**src/rtl/tff_div_sched_if.sv**
```systemverilog
`default_nettype none
// ============================================================================
// Module  : tff_div_sched_if
// Purpose : request/grant bundle between requesters and the shared divider.
//           Optional TFF_DIV_SCHED_PAUSE_EN adds the hold input.
// Rev     : 1.0
// ============================================================================
interface tff_div_sched_if;
    logic       req0;
    logic       req1;
    logic [2:0] sel0;
    logic [2:0] sel1;
    logic [7:0] cnt0;
    logic [7:0] cnt1;
    logic       gnt0;
    logic       gnt1;
    logic       busy;
    logic       q;
    logic       done;
`ifdef TFF_DIV_SCHED_PAUSE_EN
    logic       hold;
`endif

    modport master (
`ifdef TFF_DIV_SCHED_PAUSE_EN
        output hold,
`endif
        output req0, req1, sel0, sel1, cnt0, cnt1,
        input  gnt0, gnt1, busy, q, done
    );

    modport slave (
`ifdef TFF_DIV_SCHED_PAUSE_EN
        input  hold,
`endif
        input  req0, req1, sel0, sel1, cnt0, cnt1,
        output gnt0, gnt1, busy, q, done
    );
endinterface
`default_nettype wire

```
**src/rtl/tff_div_sched.sv**
```systemverilog
`default_nettype none
// ============================================================================
// Module  : tff_div_sched
// Purpose : two-requester round-robin scheduler for a shared toggle-FF divider
//           chain. Optional macro TFF_DIV_SCHED_PAUSE_EN enables bus.hold.
// Rev     : 1.0
// ============================================================================
module tff_div_sched #(
    parameter int STAGES = 4
) (
    input  wire            clk,
    input  wire            rst,
    tff_div_sched_if.slave bus
);

    localparam logic [3:0] C_STAGES  = 4'(STAGES);
    localparam logic [2:0] C_MAX_SEL = 3'(STAGES - 1);

    typedef enum logic [1:0] {
        S_IDLE  = 2'd0,
        S_GRANT = 2'd1,
        S_RUN   = 2'd2,
        S_DONE  = 2'd3
    } state_t;

    state_t              state_q, state_d;
    logic                owner_q, owner_d;
    logic                last_q,  last_d;
    logic                gnt0_q,  gnt0_d;
    logic                gnt1_q,  gnt1_d;
    logic [2:0]          sel_q,   sel_d;
    logic [7:0]          cnt_q,   cnt_d;
    logic [7:0]          per_q,   per_d;
    logic [STAGES-1:0]   chain_q, chain_d;

    logic [STAGES-1:0]   w_chain_inc;
    logic                w_carry;
    logic                w_tap;
    logic                w_tick;
    logic                w_hold;
    logic                w_pick1;
    logic                w_owner_req;
    logic [2:0]          w_owner_sel;
    logic [7:0]          w_owner_cnt;

    function automatic logic [2:0] clamp_sel(input logic [2:0] s);
        return ({1'b0, s} >= C_STAGES) ? C_MAX_SEL : s;
    endfunction

`ifdef TFF_DIV_SCHED_PAUSE_EN
    assign w_hold = bus.hold;
`else
    assign w_hold = 1'b0;
`endif

    // Tie goes to whoever was not served last; a lone request always wins.
    assign w_pick1     = bus.req1 && (!bus.req0 || !last_q);
    assign w_owner_req = owner_q ? bus.req1 : bus.req0;
    assign w_owner_sel = clamp_sel(owner_q ? bus.sel1 : bus.sel0);
    assign w_owner_cnt = owner_q ? bus.cnt1 : bus.cnt0;

    // Synchronous cascade: stage k toggles when all lower stages are 1.
    always_comb begin
        w_carry     = 1'b1;
        w_chain_inc = '0;
        for (int k = 0; k < STAGES; k++) begin
            w_chain_inc[k] = chain_q[k] ^ w_carry;
            w_carry        = w_carry & chain_q[k];
        end
    end

    always_comb begin
        w_tap  = 1'b0;
        w_tick = 1'b1;
        for (int k = 0; k < STAGES; k++) begin
            if (sel_q == 3'(k)) begin
                w_tap = chain_q[k];
            end
            if (sel_q >= 3'(k)) begin
                w_tick = w_tick & chain_q[k];
            end
        end
    end

    always_comb begin
        state_d = state_q;
        owner_d = owner_q;
        last_d  = last_q;
        gnt0_d  = gnt0_q;
        gnt1_d  = gnt1_q;
        sel_d   = sel_q;
        cnt_d   = cnt_q;
        per_d   = per_q;
        chain_d = chain_q;
        case (state_q)
            S_IDLE: begin
                if (bus.req0 || bus.req1) begin
                    owner_d = w_pick1;
                    gnt0_d  = !w_pick1;
                    gnt1_d  = w_pick1;
                    state_d = S_GRANT;
                end
            end
            S_GRANT: begin
                if (!w_owner_req) begin
                    state_d = S_IDLE;
                    gnt0_d  = 1'b0;
                    gnt1_d  = 1'b0;
                    last_d  = owner_q;
                end else begin
                    sel_d   = w_owner_sel;
                    cnt_d   = w_owner_cnt;
                    per_d   = '0;
                    chain_d = '0;
                    state_d = (w_owner_cnt == 8'd0) ? S_DONE : S_RUN;
                end
            end
            S_RUN: begin
                if (!w_owner_req) begin
                    state_d = S_IDLE;
                    gnt0_d  = 1'b0;
                    gnt1_d  = 1'b0;
                    last_d  = owner_q;
                end else if (!w_hold) begin
                    chain_d = w_chain_inc;
                    if (w_tick) begin
                        per_d = per_q + 8'd1;
                        if ((per_q + 8'd1) == cnt_q) begin
                            state_d = S_DONE;
                        end
                    end
                end
            end
            S_DONE: begin
                state_d = S_IDLE;
                gnt0_d  = 1'b0;
                gnt1_d  = 1'b0;
                last_d  = owner_q;
            end
            default: begin
                state_d = S_IDLE;
                gnt0_d  = 1'b0;
                gnt1_d  = 1'b0;
            end
        endcase
    end

    always_ff @(posedge clk or negedge rst) begin
        if (!rst) begin
            state_q <= S_IDLE;
            owner_q <= 1'b0;
            last_q  <= 1'b1;
            gnt0_q  <= 1'b0;
            gnt1_q  <= 1'b0;
            sel_q   <= '0;
            cnt_q   <= '0;
            per_q   <= '0;
            chain_q <= '0;
        end else begin
            state_q <= state_d;
            owner_q <= owner_d;
            last_q  <= last_d;
            gnt0_q  <= gnt0_d;
            gnt1_q  <= gnt1_d;
            sel_q   <= sel_d;
            cnt_q   <= cnt_d;
            per_q   <= per_d;
            chain_q <= chain_d;
        end
    end

    assign bus.gnt0 = gnt0_q;
    assign bus.gnt1 = gnt1_q;
    assign bus.busy = (state_q != S_IDLE);
    assign bus.q    = (state_q == S_RUN) && w_tap;
    assign bus.done = (state_q == S_DONE);

    a_gnt_mutex : assert property (@(posedge clk) disable iff (!rst) !(gnt0_q && gnt1_q));

endmodule
`default_nettype wire

```
**src/flat_wrapper.sv**
```systemverilog
// flat-port wrapper written by rule: the top's interface ports become plain ports
module tff_div_sched_flat 
#(
    parameter int STAGES = 4
)
  (clk, rst, bus_req0, bus_req1, bus_sel0, bus_sel1, bus_cnt0, bus_cnt1, bus_gnt0, bus_gnt1, bus_busy, bus_q, bus_done);
  tff_div_sched_if bus_i ();
  input  wire clk;
  input  wire rst;
  input wire logic [$bits(bus_i.req0)-1:0] bus_req0;
  input wire logic [$bits(bus_i.req1)-1:0] bus_req1;
  input wire logic [$bits(bus_i.sel0)-1:0] bus_sel0;
  input wire logic [$bits(bus_i.sel1)-1:0] bus_sel1;
  input wire logic [$bits(bus_i.cnt0)-1:0] bus_cnt0;
  input wire logic [$bits(bus_i.cnt1)-1:0] bus_cnt1;
  output wire logic [$bits(bus_i.gnt0)-1:0] bus_gnt0;
  output wire logic [$bits(bus_i.gnt1)-1:0] bus_gnt1;
  output wire logic [$bits(bus_i.busy)-1:0] bus_busy;
  output wire logic [$bits(bus_i.q)-1:0] bus_q;
  output wire logic [$bits(bus_i.done)-1:0] bus_done;
  assign bus_i.req0 = bus_req0;
  assign bus_i.req1 = bus_req1;
  assign bus_i.sel0 = bus_sel0;
  assign bus_i.sel1 = bus_sel1;
  assign bus_i.cnt0 = bus_cnt0;
  assign bus_i.cnt1 = bus_cnt1;
  assign bus_gnt0 = bus_i.gnt0;
  assign bus_gnt1 = bus_i.gnt1;
  assign bus_busy = bus_i.busy;
  assign bus_q = bus_i.q;
  assign bus_done = bus_i.done;
  tff_div_sched #(.STAGES(STAGES)) u_core (.clk(clk), .rst(rst), .bus(bus_i));
endmodule
```
**config.mk**
```make
export PLATFORM = asap7
export DESIGN_NAME = tff_div_sched_flat
export DESIGN_NICKNAME = d
export VERILOG_FILES = /design/src/rtl/tff_div_sched_if.sv /design/src/rtl/tff_div_sched.sv /design/src/flat_wrapper.sv
export SDC_FILE = /design/constraint.sdc
export NUM_CORES = 1
export LEC_CHECK = 0
export BUFFER_PORTS_ARGS = -buffer_cell BUFx2_ASAP7_75t_R
export CAP_MARGIN = 20
export CORE_ASPECT_RATIO = 2
export CORE_UTILIZATION = 44
export CORNER = TC
export CTS_BUF_LIST = BUFx16f_ASAP7_75t_R
export CTS_CLUSTER_DIAMETER = 50
export DETAILED_ROUTE_END_ITERATION = 7
export PLACE_DENSITY = 0.65
export SETUP_SLACK_MARGIN = 40.0
export SLEW_MARGIN = 15
export SYNTH_ARGS = -nofsm -noshare
export SYNTH_HDL_FRONTEND = slang
export SYNTH_SLANG_ARGS = --single-unit
```
**constraint.sdc**
```tcl
# times in ps, capacitances in fF
create_clock -name clk -period 800 [get_ports clk]
set_input_delay 160 -clock clk [delete_from_list [all_inputs] [get_ports clk]]
set_output_delay 160 -clock clk [all_outputs]
set_load 0.5 [all_outputs]
```
# Word level (Yosys, flattened, before mapping)
# Cells that the tools add are included.
dict set report classes {
  addsub 1
  magnitude_cmp 4
  eq_ne 14
  muxes 32
  bitwise 8
  n_reduce_logical 21
}
# op count
set op_table {}
lappend op_table {{2-to-1 mux 8 bit} 4}
lappend op_table {{one-hot mux 8 bit (2 select lines)} 1}
lappend op_table {{2-to-1 mux 1 bit} 13}
lappend op_table {{2-to-1 mux 2 bit} 5}
lappend op_table {{adder 8 x 1 -> 8 bit (second input constant)} 1}
lappend op_table {{equality test 8 bit} 1}
lappend op_table {{logical NOT 8 bit} 1}
lappend op_table {{2-to-1 mux 4 bit} 2}
lappend op_table {{!= test 2 x 1 -> 1 bit (second input constant)} 4}
lappend op_table {{one-hot mux 2 bit (4 select lines)} 1}
lappend op_table {{one-hot mux 4 bit (2 select lines)} 1}
lappend op_table {{AND reduction 2 bit} 4}
lappend op_table {{equality test 3 x 2 -> 1 bit (second input constant)} 2}
lappend op_table {{greater-or-equal comparator 3 x 2 -> 1 bit (second input constant)} 2}
lappend op_table {{2-to-1 mux 3 bit} 2}
lappend op_table {{one-hot mux 1 bit (3 select lines)} 2}
lappend op_table {{AND reduction 3 bit} 2}
lappend op_table {{nonzero test 2 bit} 3}
lappend op_table {{bitwise AND 1 bit} 4}
lappend op_table {{equality test 2 bit (second input constant)} 2}
lappend op_table {{AND reduction 4 bit} 1}
lappend op_table {{equality test 3 x 1 -> 1 bit (second input constant)} 1}
lappend op_table {{greater-or-equal comparator 3 x 1 -> 1 bit (second input constant)} 1}
lappend op_table {{greater-or-equal comparator 3 bit (second input constant)} 1}
lappend op_table {{other kinds (13)} 19}
dict set report word_totals {
  regBits 29
  in_bits 26
  out_inout_bits 5
  wordCells 89
}

# Depth between registers and ports, before layout
# Gate-level depths: netlist (run 1).
dict set report depth {
  word_depth 9
  depth_mapped 7
  depth_no_buf 7
}

# Worst setup path after synthesis (run 1)
# No wires, ideal clock.
dict set report synth_path {
  kind {input-to-reg}
  from {input port bus_req0}
  to {register u_core.per_q[7]}
  setup_ps 19.1
  arrival_time_ps 333.0
  t_required_ps 780.9
  setup_slack_ps 447.9
  cell_stages 7
  n_path_buf 1
  cell_sequence {AND2x2 -> AO21x2 -> NAND2x1 -> OR2x2 -> BUFx2 -> AND3x1 -> AO21x1}
}
dict set report synth_via {
  elab_chain_cells 3
  elab_cells_between_ends 4
  classes_between {eq/ne: 2; mux: 1; reduce/logical: 1}
}
# element line
set synth_lines {}
lappend synth_lines {{start: declaration} flat_wrapper.sv:10} ;# input wire logic [$bits(bus_i.req0)-1:0] bus_req0;
lappend synth_lines {{2-to-1 mux 1 bit *} tff_div_sched.sv:58} ;# assign w_owner_req = owner_q ? bus.req1 : bus.req0;
lappend synth_lines {{!= test 2 x 1 -> 1 bit (no line)} -}
lappend synth_lines {{AND reduction 4 bit (no line) *} -}
lappend synth_lines {{end signal: assignment} tff_div_sched.sv:167} ;# per_q <= per_d;
lappend synth_lines {{end: declaration} tff_div_sched.sv:33} ;# logic [7:0] per_q, per_d;
# Every way passes the cells marked *; elsewhere a longest branch is shown, timed or not.
# A chain may end at the register's enable or synchronous reset.

# Worst setup path after layout (run 1)
dict set report layout_path {
  from {register u_core.owner_q}
  to {register u_core.gnt0_q (netlist: u_core.bus.gnt0)}
}
dict set report layout_via {
  elab_chain_cells 3
}
# element line
set layout_lines {}
lappend layout_lines {{start: declaration} tff_div_sched.sv:27} ;# logic owner_q, owner_d;
lappend layout_lines {{start signal: assignment} tff_div_sched.sv:161} ;# owner_q <= owner_d;
lappend layout_lines {{2-to-1 mux 1 bit} tff_div_sched.sv:58}
lappend layout_lines {{!= test 2 bit (no line)} -}
lappend layout_lines {{AND reduction 2 bit (no line)} -}
lappend layout_lines {{end signal: assignment} tff_div_sched.sv:163} ;# gnt0_q <= gnt0_d;
lappend layout_lines {{end: declaration} tff_div_sched.sv:29} ;# logic gnt0_q, gnt0_d;
# Every way passes these cells.

==> results of run 1 <==
cell type report:
class	instances	area, µm²	area share [%]
clock buffer	3	0.962	2.90
clock inverter	1	0.0729	0.220
inverter	30	1.33	4.00
multi-input combinational	137	14.5	43.6
sequential	28	10.6	32.0
tap	80	2.33	7.03
tie	28	1.22	3.69
timing repair buffer	30	2.19	6.59
worst max-delay path, cell delays in order (launching register included):
cell and delay [ps]:
DFFASRHQNx1_ASAP7_75t_R 77, INVx1_ASAP7_75t_R 75, AO21x2_ASAP7_75t_R 59, NAND3x1_ASAP7_75t_R 74, AND2x2_ASAP7_75t_R 50, INVx2_ASAP7_75t_R 15
AO21x1_ASAP7_75t_R 23, AO32x1_ASAP7_75t_R 29
sequential cells by signal, indices dropped and copies added (netlist names):
register	flops
u_core.cnt_q	8
u_core.per_q	8
u_core.chain_q	4
u_core.sel_q	2
u_core.state_q	2
u_core.bus.gnt0	1
u_core.bus.gnt1	1
u_core.last_q	1
u_core.owner_q	1
metal layers:
layer	vias to the layer above	track usage [%]	part of all wire [%]
M6	0	0	0
M1	786	-	-
M7	-	0	0
M2	1106	10.6	30
M4	23	1.69	5.8
M3	93	16.9	59
M5	0	3.02	4.9
cell usage in the layout (no fill, tap or decap), drive strengths merged, types with 6 or more instances in the layout:
master	synthesis	routed
AND2	6	6
AO21	19	19
AOI21	8	8
BUF	9	33
DFFASRHQN	28	28
INV	30	31
NAND2	17	17
OA21	11	11
OA211	14	14
OAI21	10	10
OR3	9	9
OR5	6	6
TIEHI	1	28
XNOR2	6	6
where the power goes:
part,internal [mW],switching [mW],total (mW)
Clock,0.0265,0.0151,0.0416
Sequential,0.0617,0.0259,0.0876
Combinational,0.0581,0.0528,0.111
cells by family (layout without fill, tap and decap cells):
family | Yosys count | in the layout | synth area share [%]
AOI/OAI and AO/OA | 68 | 68 | 26.9
xor gates and xnor gates | 9 | 9 | 5.34
DFF | 28 | 28 | 38.8
buffers and inverters | 39 | 64 | 8.06
other | 1 | 28 | 0.160
and+or+nand+nor | 60 | 60 | 20.7
metrics by stage:
step | setup slack, ps | cells | area (µm²)
3_5_place_dp | 360 | 333 | 32.1
3_3_place_gp | 361 | 333 | 32.1
5_1_grt | 367 | 337 | 33.2
6_report | 385 | 337 | 33.2
4_1_cts | 386 | 337 | 33.2
2_1_floorplan | 448 | 232 | 28.5
worst max-delay path by stage:
stage / slack, ps / end / from / cells after the start
floorplan: 448 / u_core.per_q[7] / bus_req0 / 7
global placement: 361 / u_core.bus.gnt0 / bus_req0 / 8
detailed placement: 360 / u_core.bus.gnt0 / bus_req0 / 8
CTS: 386 / u_core.bus.gnt0 / u_core.owner_q / 7
global route: 367 / u_core.bus.gnt0 / u_core.owner_q / 7
finish: 385 / u_core.bus.gnt0 / u_core.owner_q / 7
==> impl_summary.log, run 1 <==
[metrics] cell area power density: 7240 mW/mm²
[metrics] number of global-route vias before repair: between 1,500 and 2,000
[metrics] cell accounting for the most synthesized area: DFFASRHQNx1_ASAP7_75t_R
[metrics] post-synthesis async set-or-reset flop share: between 90% and 100%
[metrics] TritonCTS clock tree: built
[metrics] number of endpoints failing setup at the final stage: 0
[metrics] clock transition time at the flip-flop clock pins of the worst setup and hold paths: 12 ps
[metrics] reported leakage power: roughly 22 nW
[metrics] Port Buf Inserts: 30
[metrics] number of clock sinks seen by CTS: 28
[metrics] reg-to-reg startpoint: u_core.owner_q
[metrics] gr usage total: just under 7%
[metrics] Yosys reg bits: 28
[metrics] critical path endpoint category: flop
[metrics] GP Congestion: about 0.56
[metrics] Post-CTS Hold Buffers: 0
[metrics] Starting Density: between 40% and 50%
[metrics] core area: about 60 µm²
[metrics] unrepaired setup endpoints after global routing: no
[metrics] via count: about 2,000
[metrics] DRC errors left: 0
[metrics] chip height: approximately 13 µm
[metrics] root buf cell: BUFx16f_ASAP7_75t_R
[metrics] Max H-tree Level: 1
[metrics] Final Cycle Share: between 50% and 60%
[metrics] overflow left after global routing: 0
[metrics] top post-synthesis cells by count: INVx1_ASAP7_75t_R, DFFASRHQNx1_ASAP7_75t_R, AO21x1_ASAP7_75t_R
[metrics] number of pins exceeding their max-slew limit in the final report: 0
[metrics] class of the tightest hold or removal check: flop to flop
[metrics] worst relative slew slack: between 40% and 50%
[metrics] share of cells above drive strength 1: a little under a third
[metrics] final routed wire length divided by cell count: 1.65 µm
[metrics] total iterations of the first detailed-routing run: 2
[metrics] final worst path period need: between 400 and 500 ps
[metrics] average size of a mapped cell: 0.133 µm²
[metrics] sum of net half-perimeters after detailed placement: 452 µm
[metrics] number of design-rule violations left by the first detailed-router iteration: 34
[metrics] worst-path maximum fanout: 21
[metrics] hold endpoint: u_core.bus.gnt1
[metrics] instance count of the mapped netlist: 205
[metrics] Max Cap Viol: 0
[metrics] Post-Route Hold Slack: between 50 and 60 ps
[metrics] DRT M2 WL: approximately 170 µm
[metrics] Mapped Area: 27.3 µm²
[metrics] count leader, synth: INVx1_ASAP7_75t_R
[metrics] detail-routed via count per cell: 5.96
[metrics] Ant. Diodes: 0
[metrics] hold depth: 1
[metrics] boundary pin count: 31
[metrics] DRT antenna net count: 0
[metrics] IR drop worst, VDD: 2.87 mV
[metrics] wire length after detailed routing: 556 µm
[metrics] top post-synthesis cells by area: DFFASRHQNx1_ASAP7_75t_R, OA211x2_ASAP7_75t_R, AO21x1_ASAP7_75t_R, NAND2x1_ASAP7_75t_R, INVx1_ASAP7_75t_R
[metrics] M4 wire length: 32 µm
[metrics] clock network latency to the later pin of the worst-skew pair: about 38 ps
[metrics] pin count of the biggest net entering global routing: 29
[metrics] Req. time, crit path: between 800 and 900 ps
[metrics] width of the die: 7.57 µm
[metrics] post-synth top area share: roughly two fifths
[metrics] die area: between 90 and 100 µm²
[metrics] data arrival at the endpoint of the critical path: ~450 ps
[metrics] main flop type after synthesis: DFFASRHQNx1_ASAP7_75t_R
[metrics] FILL cells: between 300 and 400
[metrics] total negative setup slack: 0 ps
[metrics] highest clock rate: between 2000 and 2500 MHz
[metrics] sequential share of the synthesized area: about two fifths
[metrics] M3 wire len: about 330 µm
[metrics] Std-Cell Rows: 40
[metrics] worst-margin pin slew: 161 ps
[metrics] worst setup skew after layout: approximately 2.1 ps
[metrics] hold path start: u_core.bus.gnt1
[metrics] first-pass GRT wire length: 860 µm
[metrics] count of cells along the worst register-to-register path: 7
[metrics] number of gates resized after CTS: 0
[metrics] Worst setup SP type: flop
[metrics] Total Power: around 240 µW
[metrics] clock buffer count from CTS: 3
[metrics] endpoint of the lowest-slack register-to-register path: u_core.bus.gnt0
[metrics] number of library cell types mapped by synthesis: 30
[metrics] number of failing hold endpoints at the final stage: 0
[metrics] area overhead of the layout relative to synthesis: 21.5%
[metrics] utilization after layout: between 50 and 60%
[metrics] Yosys warning total: 1
[metrics] Worst Path Class, Setup: flop to flop
[metrics] final layout net count: 284
[metrics] maximum root-to-sink buffer count: 2
[metrics] r2r setup slk: between 300 and 400 ps
[metrics] result of the run: finished, final reports clean
[metrics] # Post-CTS Setup Buffers: 0
Note: power is estimated with default switching activity, not from simulation.
==> inputs of run 2 (changes only) <==
==> constraint.sdc (replaced) <==
# times in ps, capacitances in fF
create_clock -name clk -period 390 [get_ports clk]
set_input_delay 78 -clock clk [delete_from_list [all_inputs] [get_ports clk]]
set_output_delay 78 -clock clk [all_outputs]
set_load 0.5 [all_outputs]
==> impl_summary.log, run 2 (synthesis results as in run 1) <==
[metrics] root buf cell: BUFx16f_ASAP7_75t_R
[metrics] number of gates resized after CTS: 0 (unchanged)
[metrics] maximum root-to-sink buffer count: 2 (unchanged)
[metrics] number of failing hold endpoints at the final stage: 0 (unchanged)
[metrics] IR drop worst, VDD: 7.55 mV (+160%)
[metrics] sum of net half-perimeters after detailed placement: 469 µm (+3.8%)
[metrics] wire length after detailed routing: 561 µm (+0.90%)
[metrics] clock transition time at the flip-flop clock pins of the worst setup and hold paths: 13 ps (about the same)
[metrics] most frequent standard cell in the layout excluding fill and tap cells: BUFx2_ASAP7_75t_R
[metrics] detail-routed via count per cell: 5.81 (-2.5%)
[metrics] Ant. Diodes: 0 (unchanged)
[metrics] total iterations of the first detailed-routing run: 2 (unchanged)
[metrics] reported leakage power: 23.1 nW (+2.8%)
[metrics] area of all placed cells without fillers: 33.5 µm² (+1.1%)
[metrics] worst-path maximum fanout: 8 (-62%)
[metrics] overflow left after global routing: 0 (unchanged)
[metrics] GP Congestion: 0.562 (+1.1%)
[metrics] Worst setup SP type: flop
[metrics] number of global-route vias before repair: 1,968 (+3.8%)
[metrics] Max Cap Viol: 0 (unchanged)
[metrics] worst relative slew slack: 59.7% (+10 points)
[metrics] core area: 59.5 µm² (unchanged)
[metrics] worst-margin pin slew: 129 ps (-31.9 ps)
[metrics] first-pass GRT wire length: 905 µm (+5.2%)
[metrics] Starting Density: 45.9% (unchanged)
[metrics] Worst Path Class, Setup: flop to flop
[metrics] reg-to-reg startpoint: u_core.per_q[2]
[metrics] share of cells above drive strength 1: 32.6% (+1.0 points)
[metrics] number of endpoints failing setup at the final stage: 0 (unchanged)
[metrics] Critical Path Start: u_core.per_q[2]
[metrics] leading cell types in the layout, fill and taps excluded: BUFx2_ASAP7_75t_R, INVx1_ASAP7_75t_R, DFFASRHQNx1_ASAP7_75t_R, TIEHIx1_ASAP7_75t_R, AO21x1_ASAP7_75t_R
[metrics] Regs by FF count: u_core.cnt_q (8), u_core.per_q (8), u_core.chain_q (4)
[metrics] placed standard-cell area: 32.5 µm² (+1.1%)
[metrics] Final Cycle Share: 85.1% (+33 points)
[metrics] Port Buf Inserts: 30 (unchanged)
[metrics] clock buffer count from CTS: 3 (unchanged)
[metrics] Max H-tree Level: 1 (unchanged)
[metrics] gr usage total: 7.12% (+0.32 points)
[metrics] Req. time, crit path: 409 ps (-422 ps)
[metrics] Worst Setup EP: u_core.state_q[0]
[metrics] critical path endpoint category: flop
[metrics] DRT antenna net count: 0 (unchanged)
[metrics] Post-CTS Hold Buffers: 0 (unchanged)
[metrics] DRC errors left: 0 (unchanged)
[metrics] unrepaired setup endpoints after global routing: no
[metrics] Std-Cell Rows: 40 (unchanged)
[metrics] via count: 1,981 (-1.3%)
[metrics] clock network latency to the later pin of the worst-skew pair: 38 ps (about the same)
[metrics] die area: 99.5 µm² (unchanged)
[metrics] chip height: 13.1 µm (unchanged)
[metrics] number of clock sinks seen by CTS: 28 (unchanged)
[metrics] r2r setup slk: 58 ps (-327 ps)
[metrics] worst setup skew after layout: 2.74 ps (+0.603 ps)
[metrics] area overhead of the layout relative to synthesis: 22.7%
[metrics] total negative setup slack: 0 ps (unchanged)
[metrics] # Post-CTS Setup Buffers: 0 (unchanged)
[metrics] Total Power: 497 µW (+110%)
[metrics] TritonCTS clock tree: built
[metrics] count of cells along the worst register-to-register path: 6 (-1)
[metrics] final worst path period need: 332 ps (-83.2 ps)
[metrics] cell area power density: 14,800 mW/mm² (+100%)
[metrics] number of pins exceeding their max-slew limit in the final report: 0 (unchanged)
[metrics] class of the tightest hold or removal check: primary input to asynchronous set/reset pin
[metrics] number of design-rule violations left by the first detailed-router iteration: 31 (-8.8%)
[metrics] final routed wire length divided by cell count: 1.65 µm (-0.28%)
[metrics] count of placed standard cells including taps: 337 (+1.2%)
[metrics] final layout net count: 288 (+1.4%)
[metrics] final cell count without fillers: 341 (+1.2%)
[metrics] highest clock rate: 3010 MHz (+25%)
[metrics] Post-Route Hold Slack: 56.0 ps (-1.24 ps)
[metrics] endpoint of the lowest-slack register-to-register path: u_core.state_q[0]
[metrics] width of the die: 7.57 µm (unchanged)
[metrics] boundary pin count: 31 (unchanged)
[metrics] result of the run: finished, final reports clean
[metrics] pin count of the biggest net entering global routing: 29 (unchanged)
[metrics] data arrival at the endpoint of the critical path: 351 ps (-95 ps)
[run 2: metal layers]
layer / share of wire [%] / up-vias / wire, µm / track usage (%)
M1: - / 795 / - / -
M2: 31 / 1097 / 175 / 12.6
M3: 59 / 66 / 332 / 16.9
M4: 5.0 / 23 / 28 / 1.65
M5: 4.3 / 0 / 24 / 2.82
M6: 0 / 0 / 0 / 0
M7: 0 / - / 0 / 0
[run 2: through the flow]
stage,util [%],worst slack (ps)
after floorplan,-,81.2
after detailed placement,54.6,59.7
after CTS,56.4,58.6
final,56.4,58.0
after global placement,54.6,62.1
after global routing,56.4,50.1
[run 2: layout make-up]
cell class,count,area [µm²]
Tie cell,28,1.22
Clock buffer,3,0.962
Multi-Input combinational cell,137,14.5
Fill cell,350,26.0
Tap cell,80,2.33
Inverter,30,1.33
Clock inverter,1,0.0729
Timing Repair Buffer,34,2.54
Sequential cell,28,10.6
[run 2: worst max-delay path: stages, from the launching register on]
cell,delay [ps]
DFFASRHQNx1_ASAP7_75t_R,87
OR5x2_ASAP7_75t_R,75
NOR2x1_ASAP7_75t_R,24
XNOR2x2_ASAP7_75t_R,39
OR5x1_ASAP7_75t_R,48
OAI21x1_ASAP7_75t_R,13
OA211x2_ASAP7_75t_R,27
[run 2: report_power, final]
| part | leakage (nW) | internal, mW | switching [mW] |
|---|---|---|---|
| sequential | 4.65 | 0.127 | 0.0470 |
| combinational | 16.8 | 0.124 | 0.115 |
| clock | 1.61 | 0.0545 | 0.0305 |
[run 2: how the worst min path moves through the flow]
stage	start	end	slack, ps	cells after the start
2_1_floorplan	rst	u_core.last_q	51	0
3_3_place_gp	u_core.bus.gnt1	u_core.bus.gnt1	56	1
3_5_place_dp	u_core.bus.gnt1	u_core.bus.gnt1	57	1
4_1_cts	u_core.bus.gnt1	u_core.bus.gnt1	57	1
5_1_grt	rst	u_core.per_q[7]	58	1
6_report	rst	u_core.chain_q[3]	56	1
==> inputs of run 3 (changes only) <==
--- a/config.mk
+++ b/config.mk
@@ -5,6 +5,7 @@
 export SDC_FILE = /design/constraint.sdc
 export NUM_CORES = 1
 export LEC_CHECK = 0
+export ABC_AREA = 1
 export BUFFER_PORTS_ARGS = -buffer_cell BUFx2_ASAP7_75t_R
 export CAP_MARGIN = 20
 export CORE_ASPECT_RATIO = 2
@@ -13,7 +14,7 @@
 export CTS_BUF_LIST = BUFx16f_ASAP7_75t_R
 export CTS_CLUSTER_DIAMETER = 50
 export DETAILED_ROUTE_END_ITERATION = 7
-export PLACE_DENSITY = 0.65
+export PLACE_DENSITY = 0.64
 export SETUP_SLACK_MARGIN = 40.0
 export SLEW_MARGIN = 15
 export SYNTH_ARGS = -nofsm -noshare
==> impl_summary.log, run 3 <==
[metrics] Worst Path Class, Setup: flop to flop
[metrics] highest clock rate: 3090 MHz (+2.6%)
[metrics] most frequent standard cell in the layout excluding fill and tap cells: INVx1_ASAP7_75t_R
[metrics] total iterations of the first detailed-routing run: 2 (unchanged)
[metrics] post-synth top area share: 36.0% (-2.9 points)
[metrics] sequential share of the synthesized area: 36.0% (-2.9 points)
[metrics] sum of net half-perimeters after detailed placement: 479 µm (+2.1%)
[metrics] wire length after detailed routing: 565 µm (+0.71%)
[metrics] Max H-tree Level: 1 (unchanged)
[metrics] Post-Route Hold Slack: 56.8 ps (+0.868 ps)
[metrics] # Post-CTS Setup Buffers: 0 (unchanged)
[metrics] Ant. Diodes: 0 (unchanged)
[metrics] final worst path period need: 323 ps (-8.51 ps)
[metrics] number of pins exceeding their max-slew limit in the final report: 0 (unchanged)
[metrics] endpoint of the lowest-slack register-to-register path: u_core.per_q[3]
[metrics] chip height: 13.6 µm (+3.3%)
[metrics] leading cell types in the layout, fill and taps excluded: INVx1_ASAP7_75t_R, BUFx2_ASAP7_75t_R, DFFASRHQNx1_ASAP7_75t_R, TIEHIx1_ASAP7_75t_R, NOR2x1_ASAP7_75t_R
[metrics] main flop type after synthesis: DFFASRHQNx1_ASAP7_75t_R
[metrics] clock network latency to the later pin of the worst-skew pair: 39 ps (about the same)
[metrics] critical-path cell list: NOR2x1 -> AO21x2 -> NOR2x2 -> INVx2 -> NOR2x2 -> NOR2x2 -> INVx3 -> AND4x1 -> AO21x2
[metrics] hold path start: u_core.bus.gnt0
[metrics] average size of a mapped cell: 0.134 µm² (+0.18%)
[metrics] number of failing hold endpoints at the final stage: 0 (unchanged)
[metrics] worst-path cell with the longest stage delay: DFFASRHQNx1_ASAP7_75t_R
[metrics] Std-Cell Rows: 42 (+5.0%)
[metrics] number of gates resized after CTS: 0 (unchanged)
[metrics] via count: 1,973 (-0.40%)
[metrics] Regs by FF count: u_core.cnt_q (8), u_core.per_q (8), u_core.chain_q (4)
[metrics] first-pass GRT wire length: 938 µm (+3.6%)
[metrics] Yosys warning total: 1 (unchanged)
[metrics] critical path endpoint category: flop
[metrics] cell family contributing the most delay on the critical path: simple AND/OR/NAND/NOR gates
[metrics] Worst setup SP type: flop
[metrics] core area: 64.9 µm² (+9.1%)
[metrics] Mapped Area: 29.5 µm² (+8.0%)
[metrics] die area: 106 µm² (+6.3%)
[metrics] width of the die: 7.79 µm (+2.9%)
[metrics] clock transition time at the flip-flop clock pins of the worst setup and hold paths: 13 ps (about the same)
[metrics] root buf cell: BUFx16f_ASAP7_75t_R
[metrics] count leader, synth: INVx1_ASAP7_75t_R
[metrics] detail-routed via count per cell: 5.48 (-5.7%)
[metrics] DRT antenna net count: 0 (unchanged)
[metrics] overflow left after global routing: 0 (unchanged)
[metrics] top post-synthesis cells by area: DFFASRHQNx1_ASAP7_75t_R, NOR2x1_ASAP7_75t_R, AOI21x1_ASAP7_75t_R, OAI21x1_ASAP7_75t_R, INVx1_ASAP7_75t_R
[metrics] r2r setup slk: 67 ps (+9 ps)
[metrics] cell area power density: 12,600 mW/mm² (-15%)
[metrics] area overhead of the layout relative to synthesis: 21.3%
[metrics] gr usage total: 7.30% (+0.18 points)
[metrics] DRC errors left: 0 (unchanged)
[metrics] GP Congestion: 0.568 (+1.1%)
[metrics] Max Cap Viol: 0 (unchanged)
[metrics] clock buffer count from CTS: 3 (unchanged)
[metrics] number of global-route vias before repair: 2,045 (+3.9%)
[metrics] Post-CTS Hold Buffers: 0 (unchanged)
[metrics] share of cells above drive strength 1: 29.3% (-3.2 points)
[metrics] Worst path max stage delay: 91 ps (+4 ps)
[metrics] final routed wire length divided by cell count: 1.57 µm (-4.6%)
[metrics] worst-path maximum fanout: 13 (+5)
[metrics] total negative setup slack: 0 ps (unchanged)
[metrics] FILL cells: 389 (+11%)
[metrics] hold endpoint: u_core.bus.gnt0
[metrics] hold depth: 1
[metrics] reg-to-reg startpoint: u_core.owner_q
[metrics] number of design-rule violations left by the first detailed-router iteration: 42 (+35%)
[metrics] Req. time, crit path: 410 ps (about the same)
[metrics] Worst path most repeated cell: NOR2x2_ASAP7_75t_R
[metrics] Port Buf Inserts: 30 (unchanged)
[metrics] IR drop worst, VDD: 8.67 mV (+15%)
[metrics] number of clock sinks seen by CTS: 28 (unchanged)
[metrics] class of the tightest hold or removal check: flop to flop
[metrics] Starting Density: 45.5% (-0.47 points)
[metrics] reported leakage power: 23.2 nW (+0.69%)
[metrics] count of cells along the worst register-to-register path: 9 (+3)
[metrics] post-synthesis async set-or-reset flop share: 100% (unchanged)
[metrics] pin count of the biggest net entering global routing: 29 (unchanged)
[metrics] unrepaired setup endpoints after global routing: no
[metrics] Total Power: 451 µW (-9.2%)
[metrics] instance count of the mapped netlist: 221 (+7.8%)
[metrics] boundary pin count: 31 (unchanged)
[metrics] result of the run: finished, final reports clean
[metrics] worst relative slew slack: 57.0% (-2.7 points)
[metrics] number of buffers and inverters on the critical path: 2 (+2)
[metrics] cell accounting for the most synthesized area: DFFASRHQNx1_ASAP7_75t_R
[metrics] TritonCTS clock tree: built
[metrics] maximum root-to-sink buffer count: 2 (unchanged)
[metrics] final layout net count: 303 (+5.2%)
[metrics] worst-margin pin slew: 138 ps (+8.68 ps)
[metrics] data arrival at the endpoint of the critical path: 344 ps (-8 ps)
[metrics] worst setup skew after layout: 2.51 ps (-0.239 ps)
[metrics] number of endpoints failing setup at the final stage: 0 (unchanged)
[metrics] Final Cycle Share: 82.9% (-2.2 points)
[metrics] number of library cell types mapped by synthesis: 32 (+6.7%)
[metrics] Yosys reg bits: 28 (unchanged)
[metrics] top post-synthesis cells by count: INVx1_ASAP7_75t_R, DFFASRHQNx1_ASAP7_75t_R, NOR2x1_ASAP7_75t_R
run 3: changes by cell type after synthesis, sizes merged, moves of 5 or more:
cell / previous run / this run
AND2: 6 / 11
AOI21: 8 / 14
INV: 30 / 38
NAND3: 1 / 6
NOR2: 5 / 30
OA21: 11 / 2
OA211: 14 / 3
OR2: 5 / 0
OR5: 6 / 0
XNOR2: 6 / 1
XOR2: 3 / 8
run 3: how the worst max path moves through the flow:
| stage | start | end | slack [ps] | cells past startpoint |
|---|---|---|---|---|
| floorplan | u_core.per_q[1] | u_core.state_q[0] | 116 | 10 |
| global placement | u_core.owner_q | u_core.per_q[3] | 72 | 9 |
| detailed placement | u_core.owner_q | u_core.per_q[3] | 69 | 9 |
| CTS | u_core.owner_q | u_core.per_q[3] | 67 | 9 |
| global route | u_core.owner_q | u_core.per_q[3] | 51 | 9 |
| finish | u_core.owner_q | u_core.per_q[3] | 67 | 9 |
run 3: logic make-up after synthesis:
family,Yosys count,share of synthesized area [%]
other,1,0.148
buffers and inverters,44,7.91
and+or+nand+nor,80,29.2
xor gates and xnor gates,9,4.99
DFF,28,36.0
AOI/OAI and AO/OA,59,21.7
run 3: worst register-to-register path, delay by kind of cell, from the launching register on:
family	cells	stage delay, ps
compound gates	2	57
buf+inv	2	39
flops	1	91
simple gates	5	119
run 3: power by group:
group,switching (mW),leakage (nW),internal (mW)
clock network,0.0309,1.61,0.0544
logic,0.127,17.2,0.0987
registers,0.0315,4.42,0.109
run 3: final cells by class:
cell class	instances	area [µm²]	share of cell area [%]
clock buffers	3	0.962	2.69
clock inverters	1	0.0729	0.204
inverters	38	1.78	4.97
multi-input cells	148	16.5	46.1
flip-flops and latches	28	10.6	29.6
well taps	84	2.45	6.84
tie cells	28	1.22	3.42
repair buffers	30	2.19	6.11
run 3: metrics by stage:
step | area, µm² | instances | util (%) | setup WS (ps)
after global placement | 34.8 | 356 | 53.6 | 71.7
after CTS | 35.8 | 360 | 55.2 | 67.4
after detailed placement | 34.8 | 356 | 53.6 | 69.2
after floorplan | 30.7 | 248 | - | 116
final | 35.8 | 360 | 55.2 | 66.5
after global routing | 35.8 | 360 | 55.2 | 51.1
run 3: routing by layer:
layer  vias to the layer above  track usage (%)  routed length (µm)  part of all wire [%]
M7                           -                0                   0                     0
M1                         795                -                   -                     -
M5                           0             3.34                  29                   5.1
M4                          25             1.17                  19                   3.4
M6                           0                0                   0                     0
M2                        1080             12.2                 168                    30
M3                          73             18.1                 348                    62
